[src/rtl/multicycle_sequencer_pkg.sv]
// multicycle_sequencer_pkg: sequencer state type and sizing helper
package multicycle_sequencer_pkg;
  typedef enum logic [2:0] {FETCH, DECODE, EXEC, MEM, WB, HALT} seq_state_t;
  function automatic int cntWidth(int maxVal);
    return maxVal > 1 ? $clog2(maxVal + 1) : 1;
  endfunction
endpackage

[src/rtl/multicycle_sequencer_if.sv]
// multicycle_sequencer_if: decoded control, memory handshake and sequencer outputs
interface multicycle_sequencer_if #(parameter int CNT_W = 32);
  logic ihit, dhit, DataRead, DataWrite, RegWr, Halt;
  logic imemREN, dmemREN, dmemWEN, IrWEn, PcWEn, RegWEn, halt, bus_err;
  logic [CNT_W-1:0] instr_count, cyc_count;
  modport master(
    input ihit, dhit, DataRead, DataWrite, RegWr, Halt,
    output imemREN, dmemREN, dmemWEN, IrWEn, PcWEn, RegWEn, halt, bus_err, instr_count, cyc_count
  );
  modport slave(
    output ihit, dhit, DataRead, DataWrite, RegWr, Halt,
    input imemREN, dmemREN, dmemWEN, IrWEn, PcWEn, RegWEn, halt, bus_err, instr_count, cyc_count
  );
endinterface

[src/rtl/multicycle_sequencer_wait.sv]
// seq_wait_timer: counts memory wait cycles and flags watchdog expiry
module seq_wait_timer
  import multicycle_sequencer_pkg::*;
#(
  parameter int WAIT_MAX = 255
) (
  input  logic CLK,
  input  logic nRST,
  input  logic clear,
  input  logic waiting,
  output logic expire
);
  localparam int W = cntWidth(WAIT_MAX);
  logic [W-1:0] waitCnt;
  always_ff @(posedge CLK or negedge nRST)
    if (!nRST) waitCnt <= '0;
    else waitCnt <= clear ? '0 : waiting ? waitCnt + 1'b1 : waitCnt;
  // Expires on the miss that would take the count to WAIT_MAX; a hit that cycle is not a wait.
  assign expire = WAIT_MAX != 0 && waiting && waitCnt == W'(WAIT_MAX - 1);
endmodule

[src/rtl/multicycle_sequencer.sv]
// multicycle_sequencer: walks instructions through FETCH/DECODE/EXEC/MEM/WB with counters and watchdog
module multicycle_sequencer
  import multicycle_sequencer_pkg::*;
#(
  parameter int WAIT_MAX = 255,
  parameter int CNT_W    = 32
) (
  input logic CLK,
  input logic nRST,
  multicycle_sequencer_if.master bus
);
  seq_state_t state, nextState;
  logic rdQ, wrQ, haltQ, busErrQ, waiting, expire;
  logic [CNT_W-1:0] instrCount, cycCount;
  assign waiting = (state == FETCH && !bus.ihit) || (state == MEM && !bus.dhit);
  seq_wait_timer #(.WAIT_MAX(WAIT_MAX)) uTimer (
    .CLK(CLK),
    .nRST(nRST),
    .clear(nextState != state),
    .waiting(waiting),
    .expire(expire)
  );
  always_ff @(posedge CLK or negedge nRST)
    if (!nRST) begin
      state      <= FETCH;
      rdQ        <= 1'b0;
      wrQ        <= 1'b0;
      haltQ      <= 1'b0;
      busErrQ    <= 1'b0;
      instrCount <= '0;
      cycCount   <= '0;
    end else begin
      state <= nextState;
      if (state == EXEC) begin
        rdQ <= bus.DataRead & ~bus.DataWrite;
        wrQ <= bus.DataWrite;
      end
      if (nextState == HALT) haltQ <= 1'b1;
      if (expire) busErrQ <= 1'b1;
      if (state == WB) instrCount <= instrCount + 1'b1;
      if (!haltQ) cycCount <= cycCount + 1'b1;
    end
  always_comb begin
    nextState = state == FETCH  ? (bus.ihit ? DECODE : expire ? HALT : FETCH)
              : state == DECODE ? (bus.Halt ? HALT : EXEC)
              : state == EXEC   ? (bus.DataRead | bus.DataWrite ? MEM : WB)
              : state == MEM    ? (bus.dhit ? WB : expire ? HALT : MEM)
              : state == WB     ? FETCH : HALT;
    bus.imemREN     = state == FETCH;
    bus.IrWEn       = state == FETCH && bus.ihit;
    bus.dmemREN     = state == MEM && rdQ;
    bus.dmemWEN     = state == MEM && wrQ;
    bus.PcWEn       = state == WB;
    bus.RegWEn      = state == WB && bus.RegWr;
    bus.halt        = haltQ;
    bus.bus_err     = busErrQ;
    bus.instr_count = instrCount;
    bus.cyc_count   = cycCount;
  end
endmodule

[src/flat_wrapper.sv]
// flat-port wrapper written by rule: the top's interface ports become plain ports
module multicycle_sequencer_flat import multicycle_sequencer_pkg::*;
#(
  parameter int WAIT_MAX = 255,
  parameter int CNT_W    = 32
)
  (CLK, nRST, bus_ihit, bus_dhit, bus_DataRead, bus_DataWrite, bus_RegWr, bus_Halt, bus_imemREN, bus_dmemREN, bus_dmemWEN, bus_IrWEn, bus_PcWEn, bus_RegWEn, bus_halt, bus_bus_err, bus_instr_count, bus_cyc_count);
  multicycle_sequencer_if #(.CNT_W(CNT_W)) bus_i ();
  input logic CLK;
  input logic nRST;
  input wire logic [$bits(bus_i.ihit)-1:0] bus_ihit;
  input wire logic [$bits(bus_i.dhit)-1:0] bus_dhit;
  input wire logic [$bits(bus_i.DataRead)-1:0] bus_DataRead;
  input wire logic [$bits(bus_i.DataWrite)-1:0] bus_DataWrite;
  input wire logic [$bits(bus_i.RegWr)-1:0] bus_RegWr;
  input wire logic [$bits(bus_i.Halt)-1:0] bus_Halt;
  output wire logic [$bits(bus_i.imemREN)-1:0] bus_imemREN;
  output wire logic [$bits(bus_i.dmemREN)-1:0] bus_dmemREN;
  output wire logic [$bits(bus_i.dmemWEN)-1:0] bus_dmemWEN;
  output wire logic [$bits(bus_i.IrWEn)-1:0] bus_IrWEn;
  output wire logic [$bits(bus_i.PcWEn)-1:0] bus_PcWEn;
  output wire logic [$bits(bus_i.RegWEn)-1:0] bus_RegWEn;
  output wire logic [$bits(bus_i.halt)-1:0] bus_halt;
  output wire logic [$bits(bus_i.bus_err)-1:0] bus_bus_err;
  output wire logic [$bits(bus_i.instr_count)-1:0] bus_instr_count;
  output wire logic [$bits(bus_i.cyc_count)-1:0] bus_cyc_count;
  assign bus_i.ihit = bus_ihit;
  assign bus_i.dhit = bus_dhit;
  assign bus_i.DataRead = bus_DataRead;
  assign bus_i.DataWrite = bus_DataWrite;
  assign bus_i.RegWr = bus_RegWr;
  assign bus_i.Halt = bus_Halt;
  assign bus_imemREN = bus_i.imemREN;
  assign bus_dmemREN = bus_i.dmemREN;
  assign bus_dmemWEN = bus_i.dmemWEN;
  assign bus_IrWEn = bus_i.IrWEn;
  assign bus_PcWEn = bus_i.PcWEn;
  assign bus_RegWEn = bus_i.RegWEn;
  assign bus_halt = bus_i.halt;
  assign bus_bus_err = bus_i.bus_err;
  assign bus_instr_count = bus_i.instr_count;
  assign bus_cyc_count = bus_i.cyc_count;
  multicycle_sequencer #(.WAIT_MAX(WAIT_MAX), .CNT_W(CNT_W)) u_core (.CLK(CLK), .nRST(nRST), .bus(bus_i));
endmodule
[config.mk]
export PLATFORM = ihp-sg13g2
export DESIGN_NAME = multicycle_sequencer_flat
export DESIGN_NICKNAME = d
export VERILOG_FILES = /design/src/rtl/multicycle_sequencer_pkg.sv /design/src/rtl/multicycle_sequencer_if.sv /design/src/rtl/multicycle_sequencer_wait.sv /design/src/rtl/multicycle_sequencer.sv /design/src/flat_wrapper.sv
export SDC_FILE = /design/constraint.sdc
export NUM_CORES = 1
export LEC_CHECK = 0
export BUFFER_PORTS_ARGS = -buffer_cell sg13g2_buf_2
export CELL_PAD_IN_SITES_DETAIL_PLACEMENT = 0
export CELL_PAD_IN_SITES_GLOBAL_PLACEMENT = 2
export CORE_MARGIN = 25
export CORE_UTILIZATION = 34
export DETAILED_ROUTE_END_ITERATION = 16
export PLACE_DENSITY_LB_ADDON = 0.1
export SYNTH_ARGS = -nofsm -noshare
export SYNTH_HDL_FRONTEND = slang
export SYNTH_SLANG_ARGS = --single-unit
[constraint.sdc]
create_clock -name CLK -period 1.55 [get_ports CLK]
set_clock_uncertainty 0.2 [all_clocks]
set_input_delay 0.155 -clock CLK [delete_from_list [all_inputs] [get_ports CLK]]
set_output_delay 0.155 -clock CLK [all_outputs]
set_load 0.01 [all_outputs]
# [After elaboration in Yosys (flattened, before gate mapping)]
# Cells that the tools add are included.
[word_totals] wordCells=46 inputBits=8 ff_bits=79 output_inout_bits=72
[op_classes] n_reduce_logical=12 add_sub_neg=3 n_bitwise=3 eq_ne=7 muxes=13
[op_table] operator="adder 32 x 1 -> 32 bit (second input constant)" n=2
[op_table] operator="2-to-1 mux 3 bit" n=11
[op_table] operator="2-to-1 mux 8 bit" n=2
[op_table] operator="adder 8 x 1 -> 8 bit (second input constant)" n=1
[op_table] operator="equality test 8 bit (second input constant)" n=1
[op_table] operator="logical AND 1 bit" n=7
[op_table] operator="equality test 3 x 2 -> 1 bit (second input constant)" n=2
[op_table] operator="equality test 3 bit (second input constant)" n=2
[op_table] operator="equality test 3 x 1 -> 1 bit (second input constant)" n=1
[op_table] operator="zero test 3 bit" n=1
[op_table] operator="inequality test 3 bit" n=1
[op_table] operator="zero test 1 bit" n=2
[op_table] operator="nonzero test 2 bit" n=1
[op_table] operator="bitwise AND 1 bit" n=1
[op_table] operator="logical OR 1 bit" n=1
[op_table] operator="NOT 1 bit" n=1
[op_table] operator="bitwise OR 1 bit" n=1

# [Depth between registers and ports, before layout]
# Gate-level depths: netlist of run 1.
[depth] ltp_word=12 depth_mapped=7 mapped_depth_nobuf=5

# [Cells and area by module]
# From an unflattened synthesis of run 1, not the netlist that was laid out.
[unflattened] hier_cells=326 hier_area_um2=6557.2
[modules_own_cells] mod="multicycle_sequencer" instances=1 seq_area_each_um2=3478.2 area_each_um2=5862.3 cells_per_inst=288
[modules_own_cells] mod="seq_wait_timer" instances=1 seq_area_each_um2=391.9 area_each_um2=694.9 cells_per_inst=38

# [Worst setup path before layout of run 1]
# Ideal clock, no wire load.
[synth_path] path_type="reg2reg" startpoint="register u_core.cycCount[0], in the netlist u_core.bus.cyc_count[0]" endpoint="register u_core.cycCount[19], in the netlist u_core.bus.cyc_count[19]" stages_incl_launch_ff=6 n_path_buf=0 period_less_slack_ns=1.486 slack_ns=0.064 required_time_ns=1.227 setup_ns=0.123 arrival_ns=1.163 cell_sequence="dfrbpq_1 > and2_2 > nand4_1 > nor4_2 > nand4_1 > xnor2_1"
[synth_between] elab_chain_cells=1
[synth_lines] element="start: declaration" line_no="multicycle_sequencer.sv:14" source="logic [CNT_W-1:0] instrCount, cycCount;"
[synth_lines] element="start signal: assignment" line_no="multicycle_sequencer.sv:41" source="if (!haltQ) cycCount <= cycCount + 1'b1;"
[synth_lines] element="adder 32 x 1 -> 32 bit" line_no="multicycle_sequencer.sv:41"
# Every way passes these cells.
# A chain may end at the register's enable or synchronous reset.

# [Worst setup path in the final report of run 1]
[layout_path] startpoint="register u_core.cycCount[13], in the netlist u_core.bus.cyc_count[13]" endpoint="register u_core.cycCount[25], in the netlist u_core.bus.cyc_count[25]"
# Same word-level chain as after synthesis.

==> qor.yml, run 1 <==
wl_per_cell_um: 26.9
syn_area_um2: 6640
dpl_worst_slack_ps: 45.1
yosys_register_bits: 79
hpwl_mm: 10.3
grt_pass1_wl_mm: 20.2
clk_latency_ps: 300
routed_wirelength_mm: 13.0
worst-r2r-cell-count: 6
grt_usage: 0.0501
drv_cap: 0
n_antenna_cell: 0
layout_common_cells: "buf_2 (85), dfrbpq_1 (78), xnor2_1 (49), buf_1 (41), nand2_1 (35)"
start_kind: "register"
grt_max_degree: 17
drt_first_pass_iters: 4
synth_cells: 336
syn_to_final_growth_pct: 29.0
clock.fmax_mhz: 695
pwr_density_cell_nw_per_um2: 582
hold_path_depth: 5
drt-initial-drc-count: 114
crit_fanout: 8
power.total_w: 0.00499
drv_fanout: 1
drive_above_1_share: 0.242
rsz0062_at_grt: "true"
cts.sinks: 79
n_fill_cell: 1149
period_needed_ps: 1440
cts_tree: "done"
clk_pin_slew_ps: 30
die_area_um2: 36000
cts_buffers: 17
htreeDepth: 4
vias_per_cell: 5.56
dieHeight_um: 190
grt_antenna_before_repair: 0
drc: 0
route.vias.total: 2684
cts_root_buffer: "buf_8"
cp-end-kind: "register"
dp.cells: 455
setup-violations-final: 0
critical_path_class: "reg -> reg"
critPathRequiredTime_ps: 1530
failed_checks: "fanout limit"
syn_area_per_cell_um2: 19.8
hold_path.class: "in -> reg"
gp_congestion: 0.532
synth_fp_nets: 344
grt_pass1_vias: 2903
taps: 0
final_common_cell: "buf_2"
die_x_um: 190
cp.arrival_ps: 1420
clockBufferDepth: 2
num_rows: 36
overflow: 0
start_util: 0.350
core_area_um2: 18900
tightestPinTransition_ps: 252
numPortBuffers: 79
slew_headroom: 0.900
yosysWarnings: 1
hold_viol_final: 0
synth.distinct_cells: 31
status: "complete, but fails checks"
slew_viol_final: 0
fin_ws_ps: 110
irDropWorstVdd_mv: 6.14
io-pin-count: 80
leakage_nw: 697
fin_nets: 492
seq_area_frac_synth: 0.583
fin_cells: 483
ant_nets: 0
finalCritPeriodShare: 0.929
## synth_stat cells
cell	n	area, um^2
a21oi_1	5	45.4
mux2_1	2	36.3
buf_2	1	9.07
xor2_1	22	319
and4_1	8	116
buf_1	3	21.8
nor2_1	18	131
dfrbpq_1	79	3870
nor3_1	11	99.8
and2_1	15	136
nor3_2	2	32.7
nand3_1	21	191
nor4_2	2	43.5
and3_1	4	50.8
xnor2_1	49	711
and2_2	1	10.9
or3_1	2	25.4
a221oi_1	1	14.5
nand2b_1	4	36.3
nand4_1	16	174
or2_1	3	27.2
nor4_1	2	21.8
nor2b_2	1	12.7
a22oi_1	1	10.8
nand2_1	35	254
nand3b_1	1	12.7
o21ai_1	6	54.4
buf_4	2	29.0
inv_1	12	65.3
or4_1	2	29.0
nor2b_1	5	45.4
## sequential cells by signal (all words and copies together), names as in the netlist
name,cells
u_core.bus.cyc_count,32
u_core.bus.instr_count,32
u_core.uTimer.waitCnt,8
u_core.state,3
u_core.bus.bus_err,1
u_core.bus.halt,1
u_core.rdQ,1
u_core.wrQ,1
## cell type report
| cell class | instances | area (um^2) | area share |
|---|---|---|---|
| Timing Repair Buffer | 135 | 1210 | 0.141 |
| Inverter | 12 | 65.3 | 0.00763 |
| Multi-Input combinational cell | 239 | 2660 | 0.311 |
| Clock buffer | 17 | 749 | 0.0875 |
| Clock inverter | 1 | 5.44 | 0.000636 |
| Sequential cell | 79 | 3870 | 0.452 |
## worst paths after layout
kind | start | endpoint | slack, ps
max | u_core.bus.cyc_count[13] | u_core.bus.cyc_count[25] | 110
min | bus_dhit | u_core.uTimer.waitCnt[0] | 60
max reg2reg | u_core.bus.cyc_count[13] | u_core.bus.cyc_count[25] | 110
min reg2reg | u_core.bus.cyc_count[31] | u_core.bus.cyc_count[31] | 80
max in group asynchronous | nRST | u_core.bus.cyc_count[24] | 430
min in group asynchronous | nRST | u_core.bus.instr_count[0] | 240
## critical path: stages (launching register included)
cell	delay, ps
dfrbpq_1	200
nand4_1	160
or4_1	270
nor3_2	110
buf_4	140
nand4_1	130
xnor2_1	110
## timing repair
action,4_1_cts,5_1_grt
setup endpoints to repair,0,20
gates resized for setup,0,7
hold buffers,5,0
endpoints found under the hold margin,6,0
setup buffers,0,5
## cells by family (layout without fill, tap and decap cells)
group | Yosys count | after routing | share of synthesized area
compound gates | 13 | 13 | 0.0189
xor+xnor | 71 | 71 | 0.155
buf+inv | 18 | 165 | 0.0189
flops | 79 | 79 | 0.583
mux | 2 | 2 | 0.00547
simple gates | 153 | 153 | 0.218
## power by group
part	internal (W)	total (W)	switching (W)
clock network	0.00154	0.00219	0.000643
logic	0.0000201	0.0000543	0.0000341
registers	0.00274	0.00274	0
## metal layers
metal | track usage | vias to the layer above | wire length [um]
Metal2 | 0.122 | 1179 | 6930
Metal4 | 0 | 0 | 88
Metal1 | - | 1493 | -
Metal5 | 0 | - | 0
Metal3 | 0.0822 | 12 | 5960
## metrics by stage
step / utilization / TNS (ps) / instance area, um^2 / hold WS, ps
4_1_cts: 0.448 / 0 / 8490 / 46.0
3_3_place_gp: 0.404 / 0 / 7650 / 69.7
2_1_floorplan: - / 0 / 6640 / 52.0
6_report: 0.452 / 0 / 8560 / 64.1
5_1_grt: 0.452 / -6.55 / 8560 / 89.9
3_5_place_dp: 0.404 / 0 / 7650 / 72.4
Power figures use the tool's default switching activity.
==> run 2, diff against run 1 <==
CORE_ASPECT_RATIO = 1.1   (was not set)
CORE_MARGIN = 20   (was 25)
CTS_BUF_LIST = sg13g2_buf_16   (was not set)
==> run 2 against run 1 <==
  * Count of clock-buffer cells in the layout stayed put
  * Worst hold slack gained 11 ps
  * Maximum frequency fell by 2.0%
  * The flow still finishes with violations (fanout limit)
  * Critical path depth stayed put
  * Highest routed layer unchanged
  * Critical path type unchanged
  * Sequential power about the same
  * Via count rose by 0.52%
  * Register-to-register slack got worse by 30 ps
  * Power increased by 1.2%
  * Final cell count increased by 0.83%
  * Largest cell class unchanged
==> qor.yml, run 2 (same netlist as run 1, synthesis figures left out) <==
status: "complete, but fails checks"  # unchanged
failed_checks: "fanout limit"  # unchanged
crit_fanout: 7  # was 8
drive_above_1_share: 0.230  # was 0.242
ant_nets: 0  # unchanged
wl_per_cell_um: 25.4  # was 26.9 um
layout_common_cells: "buf_2 (85), dfrbpq_1 (79), xnor2_1 (49), buf_1 (49), nand2_1 (35)"  # was buf_2 (85), dfrbpq_1 (78), xnor2_1 (49), buf_1 (41), nand2_1 (35)
critical_path_class: "reg -> reg"  # unchanged
cp-end-kind: "register"  # unchanged
clk_pin_slew_ps: 20  # was 30 ps
hold_viol_final: 0  # unchanged
drt_first_pass_iters: 4  # unchanged
drc: 0  # unchanged
fin_tns_setup_ps: 0  # unchanged
cts_buffers: 17  # unchanged
stdcell_area_um2: 8580  # was 8560 um^2
clk_latency_ps: 210  # was 300 ps
grt_pass1_wl_mm: 19.4  # was 20.2 mm
start_util: 0.348  # was 0.350
pwr_density_cell_nw_per_um2: 588  # was 582 nW/um^2
multi_input_area_um2: 2650  # was 2660 um^2
syn_to_final_growth_pct: 29.3  # was 29.0%
critPathRequiredTime_ps: 1440  # was 1530 ps
route.vias.total: 2698  # was 2684
cts.sinks: 79  # unchanged
drv_fanout: 1  # unchanged
drt-initial-drc-count: 122  # was 114
clockBufferDepth: 2  # unchanged
final_common_cell: "buf_2"  # unchanged
placed_area_um2: 7710  # was 7650 um^2
cts_root_buffer: "buf_16"  # was buf_8
hpwl_mm: 9.68  # was 10.3 mm
tightestPinTransition_ps: 251  # was 252 ps
leakage_nw: 713  # was 697 nW
clock.fmax_mhz: 681  # was 695 MHz
n_fill_cell: 1129  # was 1149
grt_pass1_vias: 2893  # was 2903
slew_headroom: 0.900  # about the same
regArea_um2: 3870  # about the same
numPortBuffers: 79  # unchanged
dpl_worst_slack_ps: 49.3  # was 45.1 ps
period_needed_ps: 1470  # was 1440 ps
grt_antenna_before_repair: 0  # unchanged
slew_viol_final: 0  # unchanged
vias_per_cell: 5.54  # was 5.56
start_kind: "register"  # unchanged
hold_path.class: "reg -> reg"  # was in -> reg
routed_wirelength_mm: 12.4  # was 13.0 mm
setup-violations-final: 0  # unchanged
fin_util: 0.449  # was 0.452
die_area_um2: 32300  # was 36000 um^2
core_area_um2: 19100  # was 18900 um^2
n_antenna_cell: 0  # unchanged
fin_nets: 496  # was 492
overflow: 0  # unchanged
irDropWorstVdd_mv: 8.67  # was 6.14 mV
io-pin-count: 80  # unchanged
cp.arrival_ps: 1360  # was 1420 ps
grt_max_degree: 17  # unchanged
htreeDepth: 4  # unchanged
dieHeight_um: 187  # was 190 um
grt_usage: 0.0543  # was 0.0501
fin_ws_ps: 81.2  # was 110 ps
die_x_um: 173  # was 190 um
gp_congestion: 0.524  # was 0.532
taps: 0  # unchanged
cts_tree: "done"  # unchanged
num_rows: 38  # was 36
rsz0062_at_grt: "false"  # was true
drv_cap: 0  # unchanged
finalCritPeriodShare: 0.948  # was 0.929
==> run 2: area by class of cell <==
| class | instances | share of cell area |
|---|---|---|
| inverter | 12 | 0.00761 |
| clock buffer | 17 | 0.0899 |
| timing repair buffer | 139 | 0.141 |
| multi-input combinational | 239 | 0.309 |
| sequential | 79 | 0.451 |
| clock inverter | 1 | 0.000635 |
==> run 2: final timing paths <==
| path | from | end | slack [ps] | depth (start not counted) |
|---|---|---|---|---|
| setup / recovery | u_core.bus.cyc_count[13] | u_core.bus.cyc_count[23] | 80 | 6 |
| hold / removal | u_core.bus.cyc_count[31] | u_core.bus.cyc_count[31] | 70 | 1 |
| setup reg to reg | u_core.bus.cyc_count[13] | u_core.bus.cyc_count[23] | 80 | 6 |
| hold reg to reg | u_core.bus.cyc_count[31] | u_core.bus.cyc_count[31] | 70 | 1 |
| max in group asynchronous | nRST | u_core.bus.cyc_count[30] | 720 | 3 |
| min in group asynchronous | nRST | u_core.rdQ | 80 | 2 |
==> run 2: timing repair <==
action,4_1_cts,5_1_grt
endpoints found under the hold margin,3,0
hold buffers,3,0
setup endpoints to repair,0,14
setup buffers,0,3
gates resized for setup,0,5
==> run 2: worst max-delay path: stages (launching register included) <==
cell	delay, ps
dfrbpq_1	210
nand4_1	170
or4_1	260
nor3_2	220
buf_1	140
nand2_1	70
xnor2_1	90
==> run 2: metal layers <==
layer   up-vias  routed length, um  global-route usage
Metal5        -                  0                   0
Metal2     1182               6800               0.137
Metal3       12               5510              0.0868
Metal1     1504                  -                   -
Metal4        0                 37                   0
==> run 2: report_power, final <==
| group | total, W | switching [W] | internal [W] |
|---|---|---|---|
| logic | 0.0000535 | 0.0000346 | 0.0000188 |
| clock network | 0.00225 | 0.000665 | 0.00158 |
| registers | 0.00275 | 0 | 0.00275 |
==> run 2: metrics by stage <==
step / cells / power [W] / hold WS [ps]
2_1_floorplan: 336 / 0.00277 / 52.0
3_3_place_gp: 463 / 0.00282 / 70.1
3_5_place_dp: 463 / 0.00282 / 73.6
4_1_cts: 484 / 0.00509 / 67.4
5_1_grt: 487 / 0.00517 / 79.4
6_report: 487 / 0.00505 / 74.8
